This run uses the IHP SG13G2 PDK with a modified .lib file. The gates' delay, capacitance and power values were changed, so the results differ from those of the original IHP SG13G2. The other PDK files (.lef, .gds, wire RC) are unchanged.

==> config.mk <==
export PLATFORM = ihp-sg13g2
export DESIGN_NAME = remote_cmd_link
export DESIGN_NICKNAME = d
export VERILOG_FILES = /design/src/rtl/remote_link_pkg.sv /design/src/rtl/uart_xcvr.sv /design/src/rtl/remote_cmd_link.sv
export SDC_FILE = /design/constraint.sdc
export NUM_CORES = 1
export LEC_CHECK = 0
export BUFFER_PORTS_ARGS = -buffer_cell sg13g2_buf_4
export CORE_UTILIZATION = 30
export DETAILED_ROUTE_END_ITERATION = 16
export HOLD_SLACK_MARGIN = 0.05
export LIB_FILES = /design/modified/sg13g2_stdcell_typ_1p20V_25C.lib
export PLACE_DENSITY = 0.48
export SLEW_MARGIN = 25
export SYNTH_ARGS = -nofsm -noshare
export SYNTH_HDL_FRONTEND = slang
export SYNTH_SLANG_ARGS = --single-unit
==> constraint.sdc <==
create_clock -name clk -period 5.3 [get_ports clk]
set_input_delay 0 -clock clk [delete_from_list [all_inputs] [get_ports clk]]
set_output_delay 0 -clock clk [all_outputs]
set_load 0.02 [all_outputs]
==> src/rtl/remote_link_pkg.sv <==
// Shared types and constants for the knight-side command link.
package remote_link_pkg;

  // UART engine phases (used by both the receiver and the transmitter).
  typedef enum logic [1:0] {
    IDLE,
    START,
    DATA,
    STOP
  } uart_state_t;

  // Command byte-assembly phase: which half of the 16-bit command is next.
  typedef enum logic {
    HIGH,
    LOW
  } asm_state_t;

  // Positive acknowledge byte returned to the host.
  localparam logic [7:0] POS_ACK = 8'hA5;

  // 50 MHz system clock / 19200 baud.
  localparam int DEFAULT_BAUD_DIV = 2604;

endpackage

==> src/rtl/uart_xcvr.sv <==
// Full-duplex UART: independent receive and transmit engines sharing one clock.
// Receive: 2-flop synchronizer, falling-edge start detect, centre sampling,
// rx_rdy pulse on a good stop bit, frm_err pulse on a bad one.
// Transmit: start, 8 data bits LSB first, stop; tx_done pulses as the stop bit ends.
// Handshake: trmt is a 1-cycle request that is accepted only when tx_busy is low;
// tx_busy rises the cycle after acceptance and falls together with the tx_done pulse.
module uart_xcvr
  import remote_link_pkg::*;
#(
  parameter int BAUD_DIV = DEFAULT_BAUD_DIV,
  parameter int BAUD_W   = 12
) (
  input  logic       clk,
  input  logic       rst,
  input  logic       RX,
  output logic       TX,
  output logic [7:0] rx_data,
  output logic       rx_rdy,
  output logic       frm_err,
  input  logic       trmt,
  input  logic [7:0] tx_data,
  output logic       tx_done,
  output logic       tx_busy
);

  localparam logic [BAUD_W-1:0] BAUD_LAST = BAUD_W'(BAUD_DIV - 1);
  localparam logic [BAUD_W-1:0] HALF_LAST = BAUD_W'(BAUD_DIV / 2 - 1);

  // ---------------- receiver ----------------
  logic              rx_ff1;
  logic              rx_s;
  logic              rx_prev;
  uart_state_t       rx_state;
  logic [BAUD_W-1:0] rx_cnt;
  logic [3:0]        rx_bits;
  logic [7:0]        rx_shift;

  assign rx_data = rx_shift;

  // Synchronize RX and keep its previous value for falling-edge detection; idles high.
  always_ff @(posedge clk or posedge rst) begin
    if (rst) begin
      rx_ff1  <= 1'b1;
      rx_s    <= 1'b1;
      rx_prev <= 1'b1;
    end else begin
      rx_ff1  <= RX;
      rx_s    <= rx_ff1;
      rx_prev <= rx_s;
    end
  end

  // Receive FSM: rx_bits counts samples taken (start=1, data 2..9, stop=10).
  always_ff @(posedge clk or posedge rst) begin
    if (rst) begin
      rx_state <= IDLE;
      rx_cnt   <= '0;
      rx_bits  <= '0;
      rx_shift <= '0;
      rx_rdy   <= 1'b0;
      frm_err  <= 1'b0;
    end else begin
      rx_rdy  <= 1'b0;
      frm_err <= 1'b0;
      case (rx_state)
        IDLE: begin
          if (rx_prev && !rx_s) begin
            rx_state <= START;
            rx_cnt   <= '0;
            rx_bits  <= '0;
          end
        end
        START: begin
          if (rx_cnt == HALF_LAST) begin
            rx_cnt <= '0;
            // A line already back high at the start-bit centre was a glitch.
            if (rx_s) begin
              rx_state <= IDLE;
            end else begin
              rx_state <= DATA;
              rx_bits  <= 4'd1;
            end
          end else begin
            rx_cnt <= rx_cnt + 1'b1;
          end
        end
        DATA: begin
          if (rx_cnt == BAUD_LAST) begin
            rx_cnt   <= '0;
            rx_shift <= {rx_s, rx_shift[7:1]};
            rx_bits  <= rx_bits + 4'd1;
            if (rx_bits == 4'd8) rx_state <= STOP;
          end else begin
            rx_cnt <= rx_cnt + 1'b1;
          end
        end
        STOP: begin
          if (rx_cnt == BAUD_LAST) begin
            rx_cnt   <= '0;
            rx_bits  <= rx_bits + 4'd1;
            rx_state <= IDLE;
            if (rx_s) rx_rdy  <= 1'b1;
            else      frm_err <= 1'b1;
          end else begin
            rx_cnt <= rx_cnt + 1'b1;
          end
        end
        default: rx_state <= IDLE;
      endcase
    end
  end

  // ---------------- transmitter ----------------
  uart_state_t       tx_state;
  logic [BAUD_W-1:0] tx_cnt;
  logic [3:0]        tx_bits;
  logic [7:0]        tx_shift;

  // Transmit FSM: TX is registered; tx_bits counts completed bit times (stop ends at 10).
  always_ff @(posedge clk or posedge rst) begin
    if (rst) begin
      tx_state <= IDLE;
      tx_cnt   <= '0;
      tx_bits  <= '0;
      tx_shift <= '0;
      TX       <= 1'b1;
      tx_busy  <= 1'b0;
      tx_done  <= 1'b0;
    end else begin
      tx_done <= 1'b0;
      case (tx_state)
        IDLE: begin
          if (trmt) begin
            tx_shift <= tx_data;
            TX       <= 1'b0;
            tx_busy  <= 1'b1;
            tx_cnt   <= '0;
            tx_bits  <= '0;
            tx_state <= START;
          end
        end
        START: begin
          if (tx_cnt == BAUD_LAST) begin
            tx_cnt   <= '0;
            tx_bits  <= 4'd1;
            TX       <= tx_shift[0];
            tx_shift <= {1'b1, tx_shift[7:1]};
            tx_state <= DATA;
          end else begin
            tx_cnt <= tx_cnt + 1'b1;
          end
        end
        DATA: begin
          if (tx_cnt == BAUD_LAST) begin
            tx_cnt  <= '0;
            tx_bits <= tx_bits + 4'd1;
            if (tx_bits == 4'd8) begin
              TX       <= 1'b1;
              tx_state <= STOP;
            end else begin
              TX       <= tx_shift[0];
              tx_shift <= {1'b1, tx_shift[7:1]};
            end
          end else begin
            tx_cnt <= tx_cnt + 1'b1;
          end
        end
        STOP: begin
          if (tx_cnt == BAUD_LAST) begin
            tx_cnt   <= '0;
            tx_bits  <= tx_bits + 4'd1;
            tx_done  <= 1'b1;
            tx_busy  <= 1'b0;
            tx_state <= IDLE;
          end else begin
            tx_cnt <= tx_cnt + 1'b1;
          end
        end
        default: tx_state <= IDLE;
      endcase
    end
  end

endmodule

==> src/rtl/remote_cmd_link.sv <==
// Knight-side command link: assembles two received bytes (high first) into a
// 16-bit command for cmd_proc and sends a response byte back on request.
// cmd_rdy is a level that stays high until clr_cmd_rdy or until the high byte
// of a newer command arrives; a completing low byte beats a same-cycle clear.
module remote_cmd_link
  import remote_link_pkg::*;
#(
  parameter int BAUD_DIV = DEFAULT_BAUD_DIV,
  parameter int BAUD_W   = 12
) (
  input  logic        clk,
  input  logic        rst,
  input  logic        RX,
  output logic        TX,
  output logic [15:0] cmd,
  output logic        cmd_rdy,
  input  logic        clr_cmd_rdy,
  input  logic [7:0]  resp,
  input  logic        send_resp,
  output logic        resp_sent,
  output logic        tx_busy,
  output logic        frm_err
);

  logic [7:0] rx_data;
  logic       rx_rdy;
  asm_state_t asm_state;

  uart_xcvr #(
    .BAUD_DIV(BAUD_DIV),
    .BAUD_W  (BAUD_W)
  ) u_xcvr (
    .clk    (clk),
    .rst    (rst),
    .RX     (RX),
    .TX     (TX),
    .rx_data(rx_data),
    .rx_rdy (rx_rdy),
    .frm_err(frm_err),
    .trmt   (send_resp),
    .tx_data(resp),
    .tx_done(resp_sent),
    .tx_busy(tx_busy)
  );

  // Byte-assembly FSM with the command register and cmd_rdy flag.
  always_ff @(posedge clk or posedge rst) begin
    if (rst) begin
      asm_state <= HIGH;
      cmd       <= '0;
      cmd_rdy   <= 1'b0;
    end else begin
      if (rx_rdy) begin
        if (asm_state == HIGH) begin
          cmd[15:8] <= rx_data;
          cmd_rdy   <= 1'b0;
          asm_state <= LOW;
        end else begin
          cmd[7:0]  <= rx_data;
          cmd_rdy   <= 1'b1;
          asm_state <= HIGH;
        end
      end else if (clr_cmd_rdy) begin
        cmd_rdy <= 1'b0;
      end
      // A corrupted byte leaves the pairing unknown; resynchronize on a high byte.
      if (frm_err) asm_state <= HIGH;
    end
  end

endmodule

==> ihp-sg13g2_excerpts/config.mk <==
# Some lines of ihp-sg13g2/config.mk
# The design's config.mk overrides what is set with ?=.
export DONT_USE_CELLS += \
sg13g2_lgcp_1 \
sg13g2_sighold \
sg13g2_slgcp_1 \
sg13g2_dfrbp_2
export IO_PLACER_V ?= Metal2
export IO_PLACER_H ?= Metal3
export MIN_ROUTING_LAYER    ?= Metal2
export MAX_ROUTING_LAYER    ?= Metal5
==> ihp-sg13g2_excerpts/tech.lef <==
# Some lines of ihp-sg13g2/lef/sg13g2_tech.lef
LAYER Metal1
  TYPE ROUTING ;
  DIRECTION HORIZONTAL ;
  PITCH 0.42 ;
  WIDTH 0.16 ;
END Metal1
LAYER Metal2
  TYPE ROUTING ;
  DIRECTION VERTICAL ;
  PITCH 0.48 ;
  WIDTH 0.20 ;
END Metal2
LAYER Metal3
  TYPE ROUTING ;
  DIRECTION HORIZONTAL ;
  PITCH 0.42 ;
  WIDTH 0.20 ;
END Metal3
LAYER Metal4
  TYPE ROUTING ;
  DIRECTION VERTICAL ;
  PITCH 0.48 ;
  WIDTH 0.20 ;
END Metal4
LAYER Metal5
  TYPE ROUTING ;
  DIRECTION HORIZONTAL ;
  PITCH 0.42 ;
  WIDTH 0.20 ;
END Metal5
# Some lines of ihp-sg13g2/lef/sg13g2_stdcell.lef
SITE CoreSite
  CLASS CORE ;
  SIZE 0.48 BY 3.78 ;
END CoreSite
==> ihp-sg13g2_excerpts/setRC.tcl <==
# Some lines of ihp-sg13g2/setRC.tcl
# Resistance in kohm and capacitance in pF, per um of wire. Final timing uses extracted values instead.
set_layer_rc -layer Metal2 -resistance 2.53519E-03 -capacitance 1.69121E-04
set_layer_rc -layer Metal3 -resistance 1.54329E-03 -capacitance 1.82832E-04
set_layer_rc -layer Metal4 -resistance 6.31424E-04 -capacitance 1.66454E-04
set_layer_rc -layer Metal5 -resistance 6.84051E-04 -capacitance 8.57431E-05
set_wire_rc -signal -resistance 2.07259E-03 -capacitance 1.73072E-04
set_wire_rc -clock -resistance 2.48603E-03 -capacitance 1.44812E-04
==> ihp-sg13g2_excerpts/modified/cells.lib <==
/* Modified .lib (not the original IHP SG13G2 values) */
/* Excerpt of the modified library that the flow read. Cells: for some kinds of gate, the type with
   the most total area after synthesis (run 1). Some cells of the worst setup path after synthesis
   (run 1) are included. Some of that path's arcs have their delay table, with only the index points
   near the path's slews and loads. Of an arc's conditions, only those that set its delay on the
   path are kept. The other tables are samples, cut to their first index points. Everything else is
   left out. */
/* /design/modified/sg13g2_stdcell_typ_1p20V_25C.lib (modified) */
library (sg13g2_stdcell_typ_1p20V_25C) {
  delay_model : table_lookup;
  capacitive_load_unit (1,pf);
  leakage_power_unit : "1pW";
  time_unit : "1ns";
  voltage_unit : "1V";
  nom_voltage : 1.2;
  power_lut_template (POWER_7x7ds1) {
    variable_1 : input_transition_time;
    variable_2 : total_output_net_capacitance;
  }
  lu_table_template (TIMING_DELAY_7x7ds1) {
    variable_1 : input_net_transition;
    variable_2 : total_output_net_capacitance;
  }
  power_lut_template (passive_POWER_7x1ds1) {
    variable_1 : input_transition_time;
  }
  cell (sg13g2_a21o_2) {
    area : 14.5152;
    pin (X) {
      direction : "output";
      function : "((A1*A2)+B1)";
      timing () {
        related_pin : "A1";
        timing_sense : positive_unate;
        timing_type : combinational;
        when : "!B1";
        cell_rise (TIMING_DELAY_7x7ds1) {
          index_1 ("0.0186, 0.0966, 0.174");
          index_2 ("0.001, 0.0468");
          values ( \
            "0.0915554, 0.173567", \
            "0.131452, 0.214087", \
            "0.160357, 0.244512" \
          );
        }
      }
    }
    pin (A1) {
      direction : "input";
      capacitance : 0.00437708;
    }
    pin (A2) {
      direction : "input";
      capacitance : 0.00436749;
    }
    pin (B1) {
      direction : "input";
      capacitance : 0.00415028;
    }
  }
  cell (sg13g2_a21oi_1) {
    area : 9.072;
    cell_leakage_power : 59.528;
    pin (Y) {
      direction : "output";
      function : "!((A1*A2)+B1)";
    }
    pin (A1) {
      direction : "input";
      capacitance : 0.00455102;
    }
    pin (A2) {
      direction : "input";
      capacitance : 0.00460473;
    }
    pin (B1) {
      direction : "input";
      capacitance : 0.00434622;
    }
  }
  cell (sg13g2_and2_1) {
    area : 9.072;
    cell_leakage_power : 72.9333;
    pin (X) {
      direction : "output";
      function : "(A*B)";
    }
    pin (A) {
      direction : "input";
      capacitance : 0.00279682;
    }
    pin (B) {
      direction : "input";
      capacitance : 0.00278973;
    }
  }
  cell (sg13g2_and2_2) {
    area : 10.8864;
    pin (X) {
      direction : "output";
      function : "(A*B)";
      timing () {
        related_pin : "B";
        timing_sense : positive_unate;
        timing_type : combinational;
        cell_rise (TIMING_DELAY_7x7ds1) {
          index_1 ("0.0966, 0.174, 0.3294, 0.6408");
          index_2 ("0.001, 0.0468, 0.078");
          values ( \
            "0.0839902, 0.13897, 0.169827", \
            "0.101226, 0.157433, 0.188326", \
            "0.127139, 0.18593, 0.216788", \
            "0.164858, 0.228938, 0.259554" \
          );
        }
      }
    }
    pin (A) {
      direction : "input";
      capacitance : 0.0027925;
    }
    pin (B) {
      direction : "input";
      capacitance : 0.00280854;
    }
  }
  cell (sg13g2_buf_8) {
    area : 23.5872;
    cell_leakage_power : 304.784;
    pin (X) {
      direction : "output";
      function : "A";
      timing () {
        related_pin : "A";
        timing_sense : positive_unate;
        timing_type : combinational;
        cell_rise (TIMING_DELAY_7x7ds1) {
          index_1 ("0.0186, 0.0966");
          index_2 ("0.001, 0.1872");
          values ( \
            "0.0670445, 0.154453", \
            "0.112414, 0.201234" \
          );
        }
      }
    }
    pin (A) {
      direction : "input";
      capacitance : 0.0120777;
    }
  }
  cell (sg13g2_dfrbpq_1) {
    area : 48.9888;
    cell_leakage_power : 372.677;
    pin (Q) {
      direction : "output";
      function : "IQ";
      timing () {
        related_pin : "CLK";
        timing_sense : non_unate;
        timing_type : rising_edge;
        cell_fall (TIMING_DELAY_7x7ds1) {
          index_1 ("0.0186, 0.0966");
          index_2 ("0.001, 0.0234, 0.039");
          values ( \
            "0.123428, 0.167294, 0.194985", \
            "0.153515, 0.197482, 0.225282" \
          );
        }
      }
    }
    pin (CLK) {
      direction : "input";
      capacitance : 0.00404373;
      internal_power () {
        rise_power (passive_POWER_7x1ds1) {
          index_1 ("0.0186, 0.0966");
          values ( \
            "0.00773276, 0.00746235" \
          );
        }
      }
    }
    pin (D) {
      direction : "input";
      capacitance : 0.00207265;
    }
    pin (RESET_B) {
      direction : "input";
      capacitance : 0.00742652;
    }
    ff (IQ,IQN) {
      clear : "RESET_B'";
      clocked_on : "CLK";
      next_state : "D";
    }
  }
  cell (sg13g2_inv_1) {
    area : 5.4432;
    cell_leakage_power : 46.6224;
    pin (Y) {
      direction : "output";
      function : "!(A)";
      timing () {
        related_pin : "A";
        timing_sense : negative_unate;
        timing_type : combinational;
        cell_rise (TIMING_DELAY_7x7ds1) {
          index_1 ("0.0186, 0.0966, 0.174");
          index_2 ("0.001, 0.0234, 0.039");
          values ( \
            "0.0183026, 0.0755582, 0.114042", \
            "0.0354517, 0.113367, 0.153384", \
            "0.0440188, 0.143317, 0.188001" \
          );
        }
      }
    }
    pin (A) {
      direction : "input";
      capacitance : 0.00398576;
    }
  }
  cell (sg13g2_mux2_1) {
    area : 18.144;
    cell_leakage_power : 115.779;
    pin (X) {
      direction : "output";
      function : "(!S*A0)+(S*A1)";
      timing () {
        related_pin : "S";
        timing_sense : negative_unate;
        timing_type : combinational;
        when : "(A0 * !A1)";
        cell_fall (TIMING_DELAY_7x7ds1) {
          index_1 ("0.0186, 0.0966");
          index_2 ("0.001, 0.0234, 0.039");
          values ( \
            "0.101183, 0.149419, 0.175792", \
            "0.125554, 0.173738, 0.2002" \
          );
        }
      }
      internal_power () {
        related_pin : "S";
        rise_power (POWER_7x7ds1) {
          index_1 ("0.0186, 0.0966");
          index_2 ("0.001, 0.0234");
          values ( \
            "0.00644451, 0.00671473", \
            "0.00637966, 0.00663618" \
          );
        }
      }
    }
    pin (A0) {
      direction : "input";
      capacitance : 0.00319763;
    }
    pin (A1) {
      direction : "input";
      capacitance : 0.0033173;
    }
    pin (S) {
      direction : "input";
      capacitance : 0.00580786;
    }
  }
  cell (sg13g2_nand2_1) {
    area : 7.2576;
    cell_leakage_power : 44.6851;
    pin (Y) {
      direction : "output";
      function : "!(A*B)";
      timing () {
        related_pin : "A";
        timing_sense : negative_unate;
        timing_type : combinational;
        cell_rise (TIMING_DELAY_7x7ds1) {
          index_1 ("0.0186, 0.0966");
          index_2 ("0.001, 0.0234, 0.039");
          values ( \
            "0.0168113, 0.0642766, 0.096271", \
            "0.0323421, 0.0958396, 0.128975" \
          );
        }
      }
    }
    pin (A) {
      direction : "input";
      capacitance : 0.00435775;
    }
    pin (B) {
      direction : "input";
      capacitance : 0.00449696;
    }
  }
  cell (sg13g2_nor2_1) {
    area : 7.2576;
    cell_leakage_power : 67.168;
    pin (Y) {
      direction : "output";
      function : "!(A+B)";
    }
    pin (A) {
      direction : "input";
      capacitance : 0.00325353;
    }
    pin (B) {
      direction : "input";
      capacitance : 0.00312339;
    }
  }
  cell (sg13g2_nor4_2) {
    area : 21.7728;
    pin (Y) {
      direction : "output";
      function : "!(A+B+C+D)";
      timing () {
        related_pin : "C";
        timing_sense : negative_unate;
        timing_type : combinational;
        cell_rise (TIMING_DELAY_7x7ds1) {
          index_1 ("0.0186, 0.0966");
          index_2 ("0.001, 0.0468, 0.078");
          values ( \
            "0.0759364, 0.3042, 0.457287", \
            "0.095587, 0.325882, 0.479432" \
          );
        }
      }
    }
    pin (A) {
      direction : "input";
      capacitance : 0.006162;
    }
    pin (B) {
      direction : "input";
      capacitance : 0.00611736;
    }
    pin (C) {
      direction : "input";
      capacitance : 0.0060691;
    }
    pin (D) {
      direction : "input";
      capacitance : 0.00592135;
    }
  }
  cell (sg13g2_o21ai_1) {
    area : 9.072;
    cell_leakage_power : 75.984;
    pin (Y) {
      direction : "output";
      function : "!((A1+A2)*B1)";
      timing () {
        related_pin : "A1";
        timing_sense : negative_unate;
        timing_type : combinational;
        cell_rise (TIMING_DELAY_7x7ds1) {
          index_1 ("0.0186, 0.0966, 0.174");
          index_2 ("0.001, 0.0234, 0.039");
          values ( \
            "0.0755309, 0.252699, 0.374012", \
            "0.107744, 0.289316, 0.410949", \
            "0.128689, 0.320654, 0.442733" \
          );
        }
      }
      internal_power () {
        related_pin : "B1";
        rise_power (POWER_7x7ds1) {
          index_1 ("0.0186, 0.0966");
          index_2 ("0.001, 0.0234, 0.039");
          values ( \
            "0.0012946, 0.00168719, 0.00168136", \
            "0.00117737, 0.00150676, 0.00153655" \
          );
        }
      }
    }
    pin (A1) {
      direction : "input";
      capacitance : 0.00340527;
    }
    pin (A2) {
      direction : "input";
      capacitance : 0.00337401;
    }
    pin (B1) {
      direction : "input";
      capacitance : 0.00324173;
    }
  }
  cell (sg13g2_or2_1) {
    area : 9.072;
    pin (X) {
      direction : "output";
      function : "(A+B)";
      timing () {
        related_pin : "A";
        timing_sense : positive_unate;
        timing_type : combinational;
        cell_fall (TIMING_DELAY_7x7ds1) {
          index_1 ("0.0186, 0.0966, 0.174");
          index_2 ("0.001, 0.0234");
          values ( \
            "0.108492, 0.18413", \
            "0.142843, 0.219443", \
            "0.166836, 0.245405" \
          );
        }
      }
    }
    pin (A) {
      direction : "input";
      capacitance : 0.00323406;
    }
    pin (B) {
      direction : "input";
      capacitance : 0.00300923;
    }
  }
  cell (sg13g2_or4_1) {
    area : 14.5152;
    cell_leakage_power : 52.1258;
    pin (X) {
      direction : "output";
      function : "(A+B+C+D)";
    }
    pin (A) {
      direction : "input";
      capacitance : 0.00339008;
    }
    pin (B) {
      direction : "input";
      capacitance : 0.00327127;
    }
    pin (C) {
      direction : "input";
      capacitance : 0.00322835;
    }
    pin (D) {
      direction : "input";
      capacitance : 0.0031208;
    }
  }
  cell (sg13g2_xnor2_1) {
    area : 14.5152;
    cell_leakage_power : 103.227;
    pin (Y) {
      direction : "output";
      function : "!(A^B)";
      timing () {
        related_pin : "A";
        timing_sense : non_unate;
        timing_type : combinational;
        cell_rise (TIMING_DELAY_7x7ds1) {
          index_1 ("0.0186, 0.0966");
          index_2 ("0.001, 0.0234, 0.039");
          values ( \
            "0.0386212, 0.132355, 0.196206", \
            "0.0581758, 0.155194, 0.219304" \
          );
        }
      }
    }
    pin (A) {
      direction : "input";
      capacitance : 0.00798294;
    }
    pin (B) {
      direction : "input";
      capacitance : 0.0072254;
    }
  }
}
Results with the modified .lib:
-- The excerpt's cells in the synthesized netlist (run 1)
- cells by type (cell type ; number ; area (µm²)):
    dfrbpq_1 ; 78 ; 3821.1
    mux2_1 ; 41 ; 743.9
    o21ai_1 ; 39 ; 353.8
    nand2_1 ; 40 ; 290.3
    a21oi_1 ; 21 ; 190.5
    nor2_1 ; 25 ; 181.4
    inv_1 ; 26 ; 141.5
    buf_8 ; 3 ; 70.8
    nor4_2 ; 3 ; 65.3
    or4_1 ; 3 ; 43.5
    xnor2_1 ; 3 ; 43.5
    or2_1 ; 3 ; 27.2
    and2_1 ; 2 ; 18.1
    a21o_2 ; 1 ; 14.5
    and2_2 ; 1 ; 10.9
    types not in the excerpt (18) ; 81 ; 854.5
    total ; 370 ; 6871.0

-- Cell delays on the worst setup path before layout (run 1)
No wires, ideal clock.
- kind: register to register
- clock arrival at the launching flip-flop: 0.0000 ns
- arcs (cell type ; pins ; edges ; slew at the input (ns) ; load capacitance (pF) ; cell delay (ns)):
    dfrbpq_1 ; CLK -> Q ; rise -> fall ; 0.0000 ; 0.0227 ; 0.1587
    or2_1 ; A -> X ; fall -> fall ; 0.0613 ; 0.0060 ; 0.1444
    nor4_2 ; C -> Y ; fall -> rise ; 0.0438 ; 0.0216 ; 0.1854
    and2_2 ; B -> X ; rise -> rise ; 0.1996 ; 0.0123 ; 0.1194
    buf_8 ; A -> X ; rise -> rise ; 0.0348 ; 0.0275 ; 0.0890
    a21o_2 ; A1 -> X ; rise -> rise ; 0.0334 ; 0.0123 ; 0.1194
    buf_8 ; A -> X ; rise -> rise ; 0.0476 ; 0.0469 ; 0.1056
    mux2_1 ; S -> X ; rise -> fall ; 0.0452 ; 0.0021 ; 0.1118
- data arrival time: 1.0338 ns
- data required time: 5.2046 ns
- setup slack: 4.1709 ns

Results with the modified .lib:
==> results.py, run 1 <==
metrics = {
    "grt": {
        "grt_max_degree": 17,
        "grt_pass1_vias": 3059,
        "grt_pass1_wl_mm": 18.86,
        "antenna_found_initial": 0,
        "grt_usage_pct": 4.720,
        "grt.overflow.total": 0,
    },
    "detailed_routing": {
        "detail_route.wl_per_cell_microns": 25.29,
        "via_per_inst": 6.420,
        "dr.pass1.iters": 4,
        "final_antenna_net_count": 0,
        "drtIter0Drc": 148,
        "vias": 2876,
        "drc": 0,
        "routed_wl_mm": 11.33,
    },
    "timing": {
        "hold_viol": 0,
        "rsz0062_at_grt": "false",
        "fmax_mhz": 557.5,
        "worst_pin_slew_ps": 446.9,
        "clock_skew_ps": 5.955,
        "drv_fanout": 1,
        "setup_viol": 0,
        "fin_tns_setup_ps": 0,
        "drv_slew": 0,
        "fin_crit_ps": 1794,
        "fin_crit_sh_pct": 33.85,
        "slew_headroom_pct": 82.18,
    },
    "yosys": {
        "yosysSeqAreaShare_pct": 55.61,
        "syn_area_sq_um": 6871,
        "ys_ff_latch": 78,
        "syn_area_per_cell_sq_um": 18.57,
        "synth-simple-area-share_pct": 18.78,
        "synth_compound_area_share_pct": 10.22,
        "yosysWarnings": 1,
        "syn_nets": 383,
        "ys_types": 33,
        "synth-xor-area-share_pct": 0.6338,
        "synth_comb_area_leader": "simple AND/OR/NAND/NOR gates",
        "synth_mux_area_share_pct": 10.83,
        "synthCells": 370,
    },
    "final_layout": {
        "seqCellArea_sq_um": 3821,
        "layout-drive-gt1-share_pct": 13.62,
        "area_growth_pct": 21.44,
        "multi_input_area_sq_um": 2780,
        "fillers": 1361,
        "diodes": 0,
        "final_nets": 461,
    },
    "power": {
        "pwr-share-comb_pct": 11.1,
        "p_leak_nw": 463.2,
        "ir_drop_uv": 2320,
        "cellPowerDensity_nw_per_um2": 162.9,
        "pwr-share-clk_pct": 45.0,
        "seqPwrFrac_pct": 43.9,
        "switchingPower_uw": 386.6,
        "internal_power_uw": 972.5,
        "swShare_pct": 28.44,
        "p_total_mw": 1.360,
    },
    "job": {
        "drv_cap": 0,
    },
    "worst_setup_path": {
        "r2r_cells": 7,
        "crit_arrival_ps": 2050,
        "required_ps": 5560,
        "worstReg2RegStart": "u_xcvr.rx_state[0]",
        "setup.worst_path.end": "cmd[4]",
        "worstSetupEndpointType": "asynchronous set/reset pin",
        "reg2reg_to": "u_xcvr.rx_cnt[2]",
        "cp-start-kind": "input port",
        "worstSetupStartpoint": "rst",
        "crit_fanout": 8,
        "critPathKind": "in -> async",
        "rrSetupSlack_ps": 3820,
    },
    "worst_hold_path": {
        "min_path_type": "reg -> reg",
        "min_from": "u_xcvr.rx_ff1",
    },
    "place": {
        "portBuffers": 33,
        "hpwl_mm": 8.241,
        "place.gp.congestion": 0.4878,
    },
    "cts": {
        "cts_setup_buffers": 0,
        "clk_latency_ps": 430,
        "clock_path_buffers": 2,
        "cts.clk_slew.worst_paths_ps": 40,
        "clockRootBuffer": "buf_8",
        "cts_resized": 0,
        "cts_inserted_buffers": 17,
        "cts_htree_levels": 4,
        "cts_sinks": 78,
        "cts_tree": "done",
    },
    "die": {
        "tapCellCount": 0,
        "core_area_sq_um": 22220,
        "rows": 39,
        "die_area_sq_um": 34720,
        "die_h_microns": 186.3,
        "die_w_microns": 186.3,
        "start_util_pct": 30.92,
        "boundaryPins": 34,
    },
    "outcome": {
        "violations": "fanout limit",
        "status": "complete, but fails checks",
    },
}
==> kinds of logic (layout without fill, tap and decap cells) <==
kind of cell,Yosys count,after routing
xor+xnor,3,3
simple gates,141,141
flops,78,78
compound gates,72,72
mux,41,41
buf+inv,35,113
==> area by class of cell <==
class | instances | share of cell area [%]
clock buffers | 17 | 8.980
clock inverters | 2 | 0.1305
inverters | 26 | 1.696
multi-input cells | 257 | 33.31
flip-flops and latches | 78 | 45.79
repair buffers | 68 | 10.09
==> power by group through the flow <==
stage	logic [mW]	registers, mW	clock network (mW)
6_report	0.151	0.597	0.611
5_1_grt	0.168	0.602	0.648
4_1_cts	0.151	0.598	0.627
3_5_place_dp	0.146	0.604	0
3_3_place_gp	0.146	0.605	0
2_1_floorplan	0.104	0.609	0
==> timing repair <==
action | 4_1_cts | 5_1_grt
endpoints found under the hold margin | 25 | 0
hold buffers | 12 | 0
setup endpoints to repair | 0 | 0
==> state kept, by name (all words and copies together) (netlist names) <==
| signal | cells |
|---|---|
| cmd | 16 |
| u_xcvr.rx_cnt | 12 |
| u_xcvr.tx_cnt | 12 |
| u_xcvr.rx_data | 8 |
| u_xcvr.tx_shift | 8 |
| u_xcvr.rx_bits | 4 |
| u_xcvr.tx_bits | 4 |
| u_xcvr.rx_state | 2 |
| u_xcvr.tx_state | 2 |
| asm_state | 1 |
| cmd_rdy | 1 |
| u_xcvr.TX | 1 |
| u_xcvr.frm_err | 1 |
| u_xcvr.rx_ff1 | 1 |
| u_xcvr.rx_prev | 1 |
| u_xcvr.rx_rdy | 1 |
| u_xcvr.rx_s | 1 |
| u_xcvr.tx_busy | 1 |
| u_xcvr.tx_done | 1 |
==> per-stage QoR <==
stage          setup WS (ps)  hold slack [ps]  utilization (%)  cell area [sq um]  std cells
3_3_place_gp            3510            130.1            33.25               7388        417
2_1_floorplan           3452            43.52                -               6871        370
3_5_place_dp            3494            131.3            33.25               7388        417
5_1_grt                 3396            141.0            37.56               8344        448
4_1_cts                 3487            139.0            37.56               8344        448
6_report                3506            157.2            37.56               8344        448
==> layout by cell type (no fill, tap or decap), types with 4 or more instances in the layout <==
master,Yosys,final
nor3_1,9,9
inv_1,26,28
nor2b_1,5,5
nand2_1,40,40
nor2_1,25,25
buf_4,1,33
nand2b_1,8,8
dlygate4sd3_1,0,12
buf_16,0,16
nand3_1,14,14
buf_1,1,23
o21ai_1,39,39
mux2_1,41,41
dfrbpq_1,78,78
nor4_1,5,5
a21oi_1,21,21
nand3b_1,4,4
nand4_1,13,13
==> critical path, cell delays in order <==
cell,delay (ps)
dlygate4sd3_1,440
buf_4,100
inv_1,130
buf_1,280
buf_1,320
buf_1,370
buf_1,390
==> worst min-delay path by stage <==
stage	end	slack [ps]	cells after the start
final	u_xcvr.rx_s	160	0
after global placement	u_xcvr.rx_ff1	130	2
after global routing	u_xcvr.rx_ff1	140	3
after floorplan	u_xcvr.rx_ff1	40	1
after detailed placement	u_xcvr.rx_ff1	130	2
after CTS	u_xcvr.rx_ff1	140	3
==> routing by layer <==
metal,wire length (microns),global-route usage (%)
Metal5,27,0
Metal3,5367,8.032
Metal4,147,0
Metal2,5790,11.14
==> Yosys cell counts (all sizes together) <==
cell type / n / area share (%)
nand2: 40 / 4.2
or4: 3 / 0.63
a21oi: 23 / 3.2
inv: 26 / 2.1
a21o: 4 / 0.77
or3: 1 / 0.18
mux2: 41 / 11
nor4: 8 / 1.7
o21ai: 39 / 5.1
or2: 3 / 0.40
and2: 3 / 0.42
nand2b: 8 / 1.1
xnor2: 3 / 0.63
buf: 9 / 1.9
nand3b: 4 / 0.74
a221oi: 3 / 0.63
nand3: 14 / 1.8
and3: 1 / 0.18
nor3: 11 / 1.7
nor2b: 5 / 0.66
nand4: 13 / 2.1
dfrbpq: 78 / 56
nor2: 27 / 3.0
a22oi: 3 / 0.47
Power figures use the tool's default switching activity.
==> run 2, diff against run 1 <==
--- a/config.mk
+++ b/config.mk
@@ -10,7 +10,7 @@
 export DETAILED_ROUTE_END_ITERATION = 16
 export HOLD_SLACK_MARGIN = 0.05
 export LIB_FILES = /design/modified/sg13g2_stdcell_typ_1p20V_25C.lib
-export PLACE_DENSITY = 0.48
+export PLACE_DENSITY = 0.49
 export SLEW_MARGIN = 25
 export SYNTH_ARGS = -nofsm -noshare
 export SYNTH_HDL_FRONTEND = slang
==> constraint.sdc (replaced) <==
create_clock -name clk -period 1.5 [get_ports clk]
set_input_delay 0 -clock clk [delete_from_list [all_inputs] [get_ports clk]]
set_output_delay 0 -clock clk [all_outputs]
set_load 0.02 [all_outputs]
Results with the modified .lib:
==> run 2 against run 1 <==
Compared with the run above:
- the flow still finishes with violations (fanout limit)
- power grew to 3.5 times the previous value
- clock-buffer cell count stayed put
- critical path depth is 2 lower
- design area is 0.59% higher
- final cell count is 0.67% higher
- highest routed layer unchanged
- via count is 1.3% lower
- sequential power grew to 3.6 times the previous value
==> results.py, run 2 (synthesis gave the netlist of run 1 again) <==
metrics = {
    "cts": {
        "cts_sinks": 78,
        "cts_setup_buffers": 0,
        "clockRootBuffer": "buf_8",
        "cts.clk_slew.worst_paths_ps": 40,
        "cts_tree": "done",
        "clock_path_buffers": 2,
        "cts_inserted_buffers": 17,
        "cts_htree_levels": 4,
        "clk_latency_ps": 430,
    },
    "timing": {
        "setup_viol": 0,
        "worst_pin_slew_ps": 451.9,
        "fin_tns_setup_ps": 0,
        "drv_fanout": 1,
        "drv_slew": 0,
        "hold_viol": 0,
        "clock_skew_ps": 6.702,
        "slew_headroom_pct": 81.98,
        "fin_crit_sh_pct": 80.21,
        "fmax_mhz": 831.1,
        "finalWorstSetupSlack_ps": 296.8,
        "rsz0062_at_grt": "false",
        "fin_crit_ps": 1203,
        "holdWs_ps": 154.9,
    },
    "final_layout": {
        "mostFrequentLayoutCell": "dfrbpq_1",
        "final_core_util_pct": 37.78,
        "largestRegisters": "cmd (16), u_xcvr.rx_cnt (12), u_xcvr.tx_cnt (12)",
        "area_growth_pct": 22.15,
        "stdcell_count": 451,
        "final_nets": 464,
        "seqCellArea_sq_um": 3821,
        "layout-drive-gt1-share_pct": 15.08,
        "fillers": 1386,
        "top_register": "cmd",
        "multi_input_area_sq_um": 2780,
        "diodes": 0,
        "stdcell_area_sq_um": 8393,
        "mostFrequentLayoutCells": "dfrbpq_1 (78), mux2_1 (41), nand2_1 (40)",
        "largest_reg_flops": 16,
    },
    "detailed_routing": {
        "drtIter0Drc": 123,
        "dr.pass1.iters": 4,
        "vias": 2840,
        "wl_metal4_microns": 153,
        "wl_metal2_mm": 6.194,
        "drc": 0,
        "routed_wl_mm": 11.55,
        "dr_wl_metal3_mm": 5.194,
        "final_antenna_net_count": 0,
        "detail_route.wl_per_cell_microns": 25.61,
        "via_per_inst": 6.297,
    },
    "die": {
        "rows": 39,
        "start_util_pct": 30.92,
        "die_w_microns": 186.3,
        "boundaryPins": 34,
        "die_area_sq_um": 34720,
        "tapCellCount": 0,
        "die_h_microns": 186.3,
        "core_area_sq_um": 22220,
    },
    "worst_setup_path": {
        "worstSetupStartpoint": "u_xcvr.rx_cnt[3]",
        "crit_fanout": 8,
        "cp-start-kind": "register",
        "critPathKind": "reg -> reg",
        "crit_arrival_ps": 1540,
        "worstReg2RegStart": "u_xcvr.rx_cnt[3]",
        "required_ps": 1840,
        "worstSetupEndpointType": "register",
    },
    "power": {
        "p_total_mw": 4.823,
        "p_leak_nw": 460.0,
        "cellPowerDensity_nw_per_um2": 574.6,
        "ir_drop_uv": 14520,
    },
    "outcome": {
        "violations": "fanout limit",
        "status": "complete, but fails checks",
    },
    "place": {
        "dp_slack_ps": 300.5,
        "portBuffers": 33,
        "place_inst": 420,
        "place.gp.congestion": 0.4708,
        "hpwl_mm": 8.361,
        "placed_cell_area_sq_um": 7437,
    },
    "grt": {
        "grt_max_degree": 17,
        "grt_pass1_vias": 3050,
        "grt_pass1_wl_mm": 19.08,
        "grt_usage_pct": 4.789,
        "antenna_found_initial": 0,
        "grt.overflow.total": 0,
    },
    "job": {
        "drv_cap": 0,
    },
    "worst_hold_path": {
        "min_from": "RX",
        "min_path_type": "in -> reg",
    },
}
## run 2: changes by cell type in the layout (fill, tap and decap cells not counted)
cell,change
buf_1,-3
buf_2,+5
buf_8,+1
inv_1,-1
inv_2,+1
## run 2: layout make-up
| cell class | count | share of cell area [%] |
|---|---|---|
| inverter | 26 | 1.708 |
| clock inverter | 2 | 0.1297 |
| multi-input combinational | 257 | 33.12 |
| timing repair buffer | 71 | 10.59 |
| sequential | 78 | 45.53 |
| clock buffer | 17 | 8.928 |
## run 2: repair_timing
item | CTS | global route
hold buffers | 12 | 0
gates resized for setup | 0 | 0
hold endpoints to repair | 32 | 0
## run 2: worst paths after layout
check                                     end  slack [ps]  cells after the start
setup / recovery            u_xcvr.rx_data[7]         300                      5
hold / removal                  u_xcvr.rx_ff1         150                      3
setup reg to reg            u_xcvr.rx_data[7]         300                      5
hold reg to reg                   u_xcvr.rx_s         160                      0
max in group asynchronous      u_xcvr.frm_err         620                      5
min in group asynchronous  u_xcvr.tx_shift[7]         330                      3
## run 2: per-layer routing
layer / GRT usage, % / share of wire (%) / up-vias
Metal3: 7.800 / 45 / 38
Metal1: - / - / 1539
Metal4: 0 / 1.3 / 2
Metal5: 0 / 0.069 / -
Metal2: 11.74 / 54 / 1261
## run 2: worst max-delay path: stages, from the launching register on
cell	delay [ps]
dfrbpq_1	210
nand2b_1	70
nor4_1	180
nand2_1	250
nor2_2	250
mux2_1	150
## run 2: where the power goes
group / internal, mW / switching, mW
registers: 2.03 / 0.0941
logic: 0.134 / 0.399
clock network: 1.28 / 0.885
==> run 3, diff against run 2 <==
==> constraint.sdc (replaced) <==
create_clock -name clk -period 1.05 [get_ports clk]
set_input_delay 0 -clock clk [delete_from_list [all_inputs] [get_ports clk]]
set_output_delay 0 -clock clk [all_outputs]
set_load 0.02 [all_outputs]
Results with the modified .lib:
==> run 3 against run 2 <==
Compared with the run above:
- the flow finishes with violations (fanout limit, setup timing)
- register-to-register slack got worse by 380 ps
- sequential share of layout area decreased by 3.6 points
- sequential cell count did not move
- power increased by 47%
- clock skew shrank 3.3 ps
- die area unchanged
- first-iteration DRC count up 15%
- critical endpoint is now u_xcvr.rx_state[0]
==> results.py, run 3 (synthesis gave the netlist of run 1 again) <==
metrics = {
    "outcome": {
        "status": "complete, but fails checks",
        "violations": "fanout limit, setup timing",
    },
    "place": {
        "hpwl_mm": 8.878,
        "portBuffers": 33,
        "place.gp.congestion": 0.4678,
    },
    "worst_setup_path": {
        "crit_arrival_ps": 1480,
        "path_cells": "or4_1 > nor4_2 > a21oi_2 > buf_1 > nand2_2 > mux2_1",
        "required_ps": 1390,
        "reg2reg_to": "u_xcvr.rx_state[0]",
        "slowest_delay_ps": 260,
        "crit_fanout": 6,
        "worstSetupEndpointType": "register",
        "r2r_cells": 6,
        "worstReg2RegStart": "u_xcvr.rx_cnt[3]",
        "critPathKind": "reg -> reg",
        "cp_slowest_cell": "or4_1",
        "cp-start-kind": "register",
        "rrSetupSlack_ps": -90,
    },
    "detailed_routing": {
        "drtIter0Drc": 141,
        "wl_metal2_mm": 6.506,
        "final_antenna_net_count": 0,
        "dr.pass1.iters": 4,
        "drc": 0,
        "detail_route.wl_per_cell_microns": 23.67,
        "via_per_inst": 5.952,
        "vias": 3107,
        "routed.top_layer": "Metal4",
        "routed_wl_mm": 12.36,
        "wl_metal4_microns": 348,
        "dr_wl_metal3_mm": 5.500,
    },
    "die": {
        "tapCellCount": 0,
        "start_util_pct": 30.92,
        "core_area_sq_um": 22220,
        "boundaryPins": 34,
        "die_w_microns": 186.3,
        "die_h_microns": 186.3,
        "die_area_sq_um": 34720,
        "rows": 39,
    },
    "final_layout": {
        "fillers": 1369,
        "mostFrequentLayoutCell": "dfrbpq_1",
        "largest_reg_flops": 16,
        "largestRegisters": "cmd (16), u_xcvr.rx_cnt (12), u_xcvr.tx_cnt (12)",
        "top_register": "cmd",
        "final_nets": 535,
        "diodes": 0,
        "mostFrequentLayoutCells": "dfrbpq_1 (70), buf_1 (67), mux2_1 (41)",
        "seqCellArea_sq_um": 3836,
        "multi_input_area_sq_um": 2858,
        "area_growth_pct": 33.01,
        "final_core_util_pct": 41.13,
        "layout-drive-gt1-share_pct": 22.03,
    },
    "cts": {
        "clockRootBuffer": "buf_8",
        "cts.clk_slew.worst_paths_ps": 40,
        "cts_tree": "done",
        "clk_latency_ps": 430,
        "cts_htree_levels": 4,
        "clock_path_buffers": 2,
        "cts_inserted_buffers": 17,
        "cts_sinks": 78,
    },
    "power": {
        "ir_drop_uv": 9575,
        "cellPowerDensity_nw_per_um2": 773.9,
        "p_total_mw": 7.073,
        "p_leak_nw": 440.7,
    },
    "grt": {
        "grt.overflow.total": 0,
        "antenna_found_initial": 0,
        "grt_usage_pct": 4.979,
        "grt_max_degree": 17,
        "grt_pass1_wl_mm": 19.74,
        "grt_pass1_vias": 3199,
    },
    "job": {
        "drv_cap": 0,
    },
    "worst_hold_path": {
        "min_from": "u_xcvr.rx_ff1",
        "min_delay_worst_endpoint": "u_xcvr.rx_s",
        "min_path_type": "reg -> reg",
        "worstHoldPathCells": 0,
    },
    "timing": {
        "finalWorstSetupSlack_ps": -86.04,
        "fin_crit_sh_pct": 108.2,
        "rsz0062_at_grt": "true",
        "holdWs_ps": 157.1,
        "setup_viol": 26,
        "worst_pin_slew_ps": 373.8,
        "drv_fanout": 1,
        "hold_viol": 0,
        "fin_crit_ps": 1136,
        "slew_headroom_pct": 85.09,
        "drv_slew": 0,
        "fmax_mhz": 880.3,
        "clock_skew_ps": 3.444,
    },
}
run 3: cell count changes in the layout (fill, tap and decap cells not counted), moves of 4 or more:
cell	change
buf_2	+15
buf_8	+5
dfrbpq_2	+8
a21oi_2	+6
a21oi_1	-6
buf_1	+47
dfrbpq_1	-8
buf_4	+4
run 3: critical path: cells and delay by family (launching register included):
family                 cells  cell delay [ps]
AND/OR/NAND/NOR            3              470
flip-flops                 1              160
AO/OA/AOI/OAI              1              160
buffers and inverters      1              140
multiplexers               1              120
run 3: cell type report:
| cell class | instances | share of cell area, % |
|---|---|---|
| timing repair buffer | 142 | 16.88 |
| inverter | 26 | 1.568 |
| clock buffer | 17 | 8.199 |
| multi-input combinational | 257 | 31.27 |
| clock inverter | 2 | 0.1191 |
| sequential | 78 | 41.97 |
run 3: worst max path at each step:
stage                           startpoint                 end  depth (start not counted)
final                     u_xcvr.rx_cnt[3]  u_xcvr.rx_state[0]                          6
after global routing      u_xcvr.rx_cnt[3]    u_xcvr.rx_cnt[4]                          6
after CTS                 u_xcvr.rx_cnt[3]   u_xcvr.rx_cnt[10]                          6
after detailed placement  u_xcvr.rx_cnt[3]   u_xcvr.rx_bits[0]                          5
after global placement    u_xcvr.rx_cnt[3]   u_xcvr.rx_cnt[10]                          6
after floorplan           u_xcvr.tx_cnt[6]  u_xcvr.tx_shift[7]                          7
run 3: metrics by stage:
| stage | std cells | instance area (sq um) | TNS (ps) | setup slack (ps) |
|---|---|---|---|---|
| 6_report | 522 | 9139 | -1466 | -86.04 |
| 4_1_cts | 510 | 8936 | -614.3 | -62.13 |
| 5_1_grt | 522 | 9139 | -4330 | -182.3 |
| 3_3_place_gp | 475 | 7916 | -426.5 | -36.81 |
| 3_5_place_dp | 475 | 7916 | -861.6 | -71.66 |
| 2_1_floorplan | 370 | 6895 | -300.9 | -35.44 |
run 3: what timing repair did:
action	CTS	global route
endpoints found under the hold margin	29	0
hold buffers	12	0
setup endpoints to repair	23	46
pin swaps	8	28
resized for setup	10	25
setup buffers	4	13
run 3: where the power goes:
| group | switching (mW) | internal [mW] |
|---|---|---|
| Clock | 1.27 | 1.83 |
| Sequential | 0.114 | 2.91 |
| Combinational | 0.666 | 0.281 |
run 3: metal layers:
layer / global-route usage (%) / vias to the layer above
Metal2: 12.19 / 1371
Metal3: 8.123 / 67
Metal4: 0 / 0
Metal5: 0 / -
Metal1: - / 1669
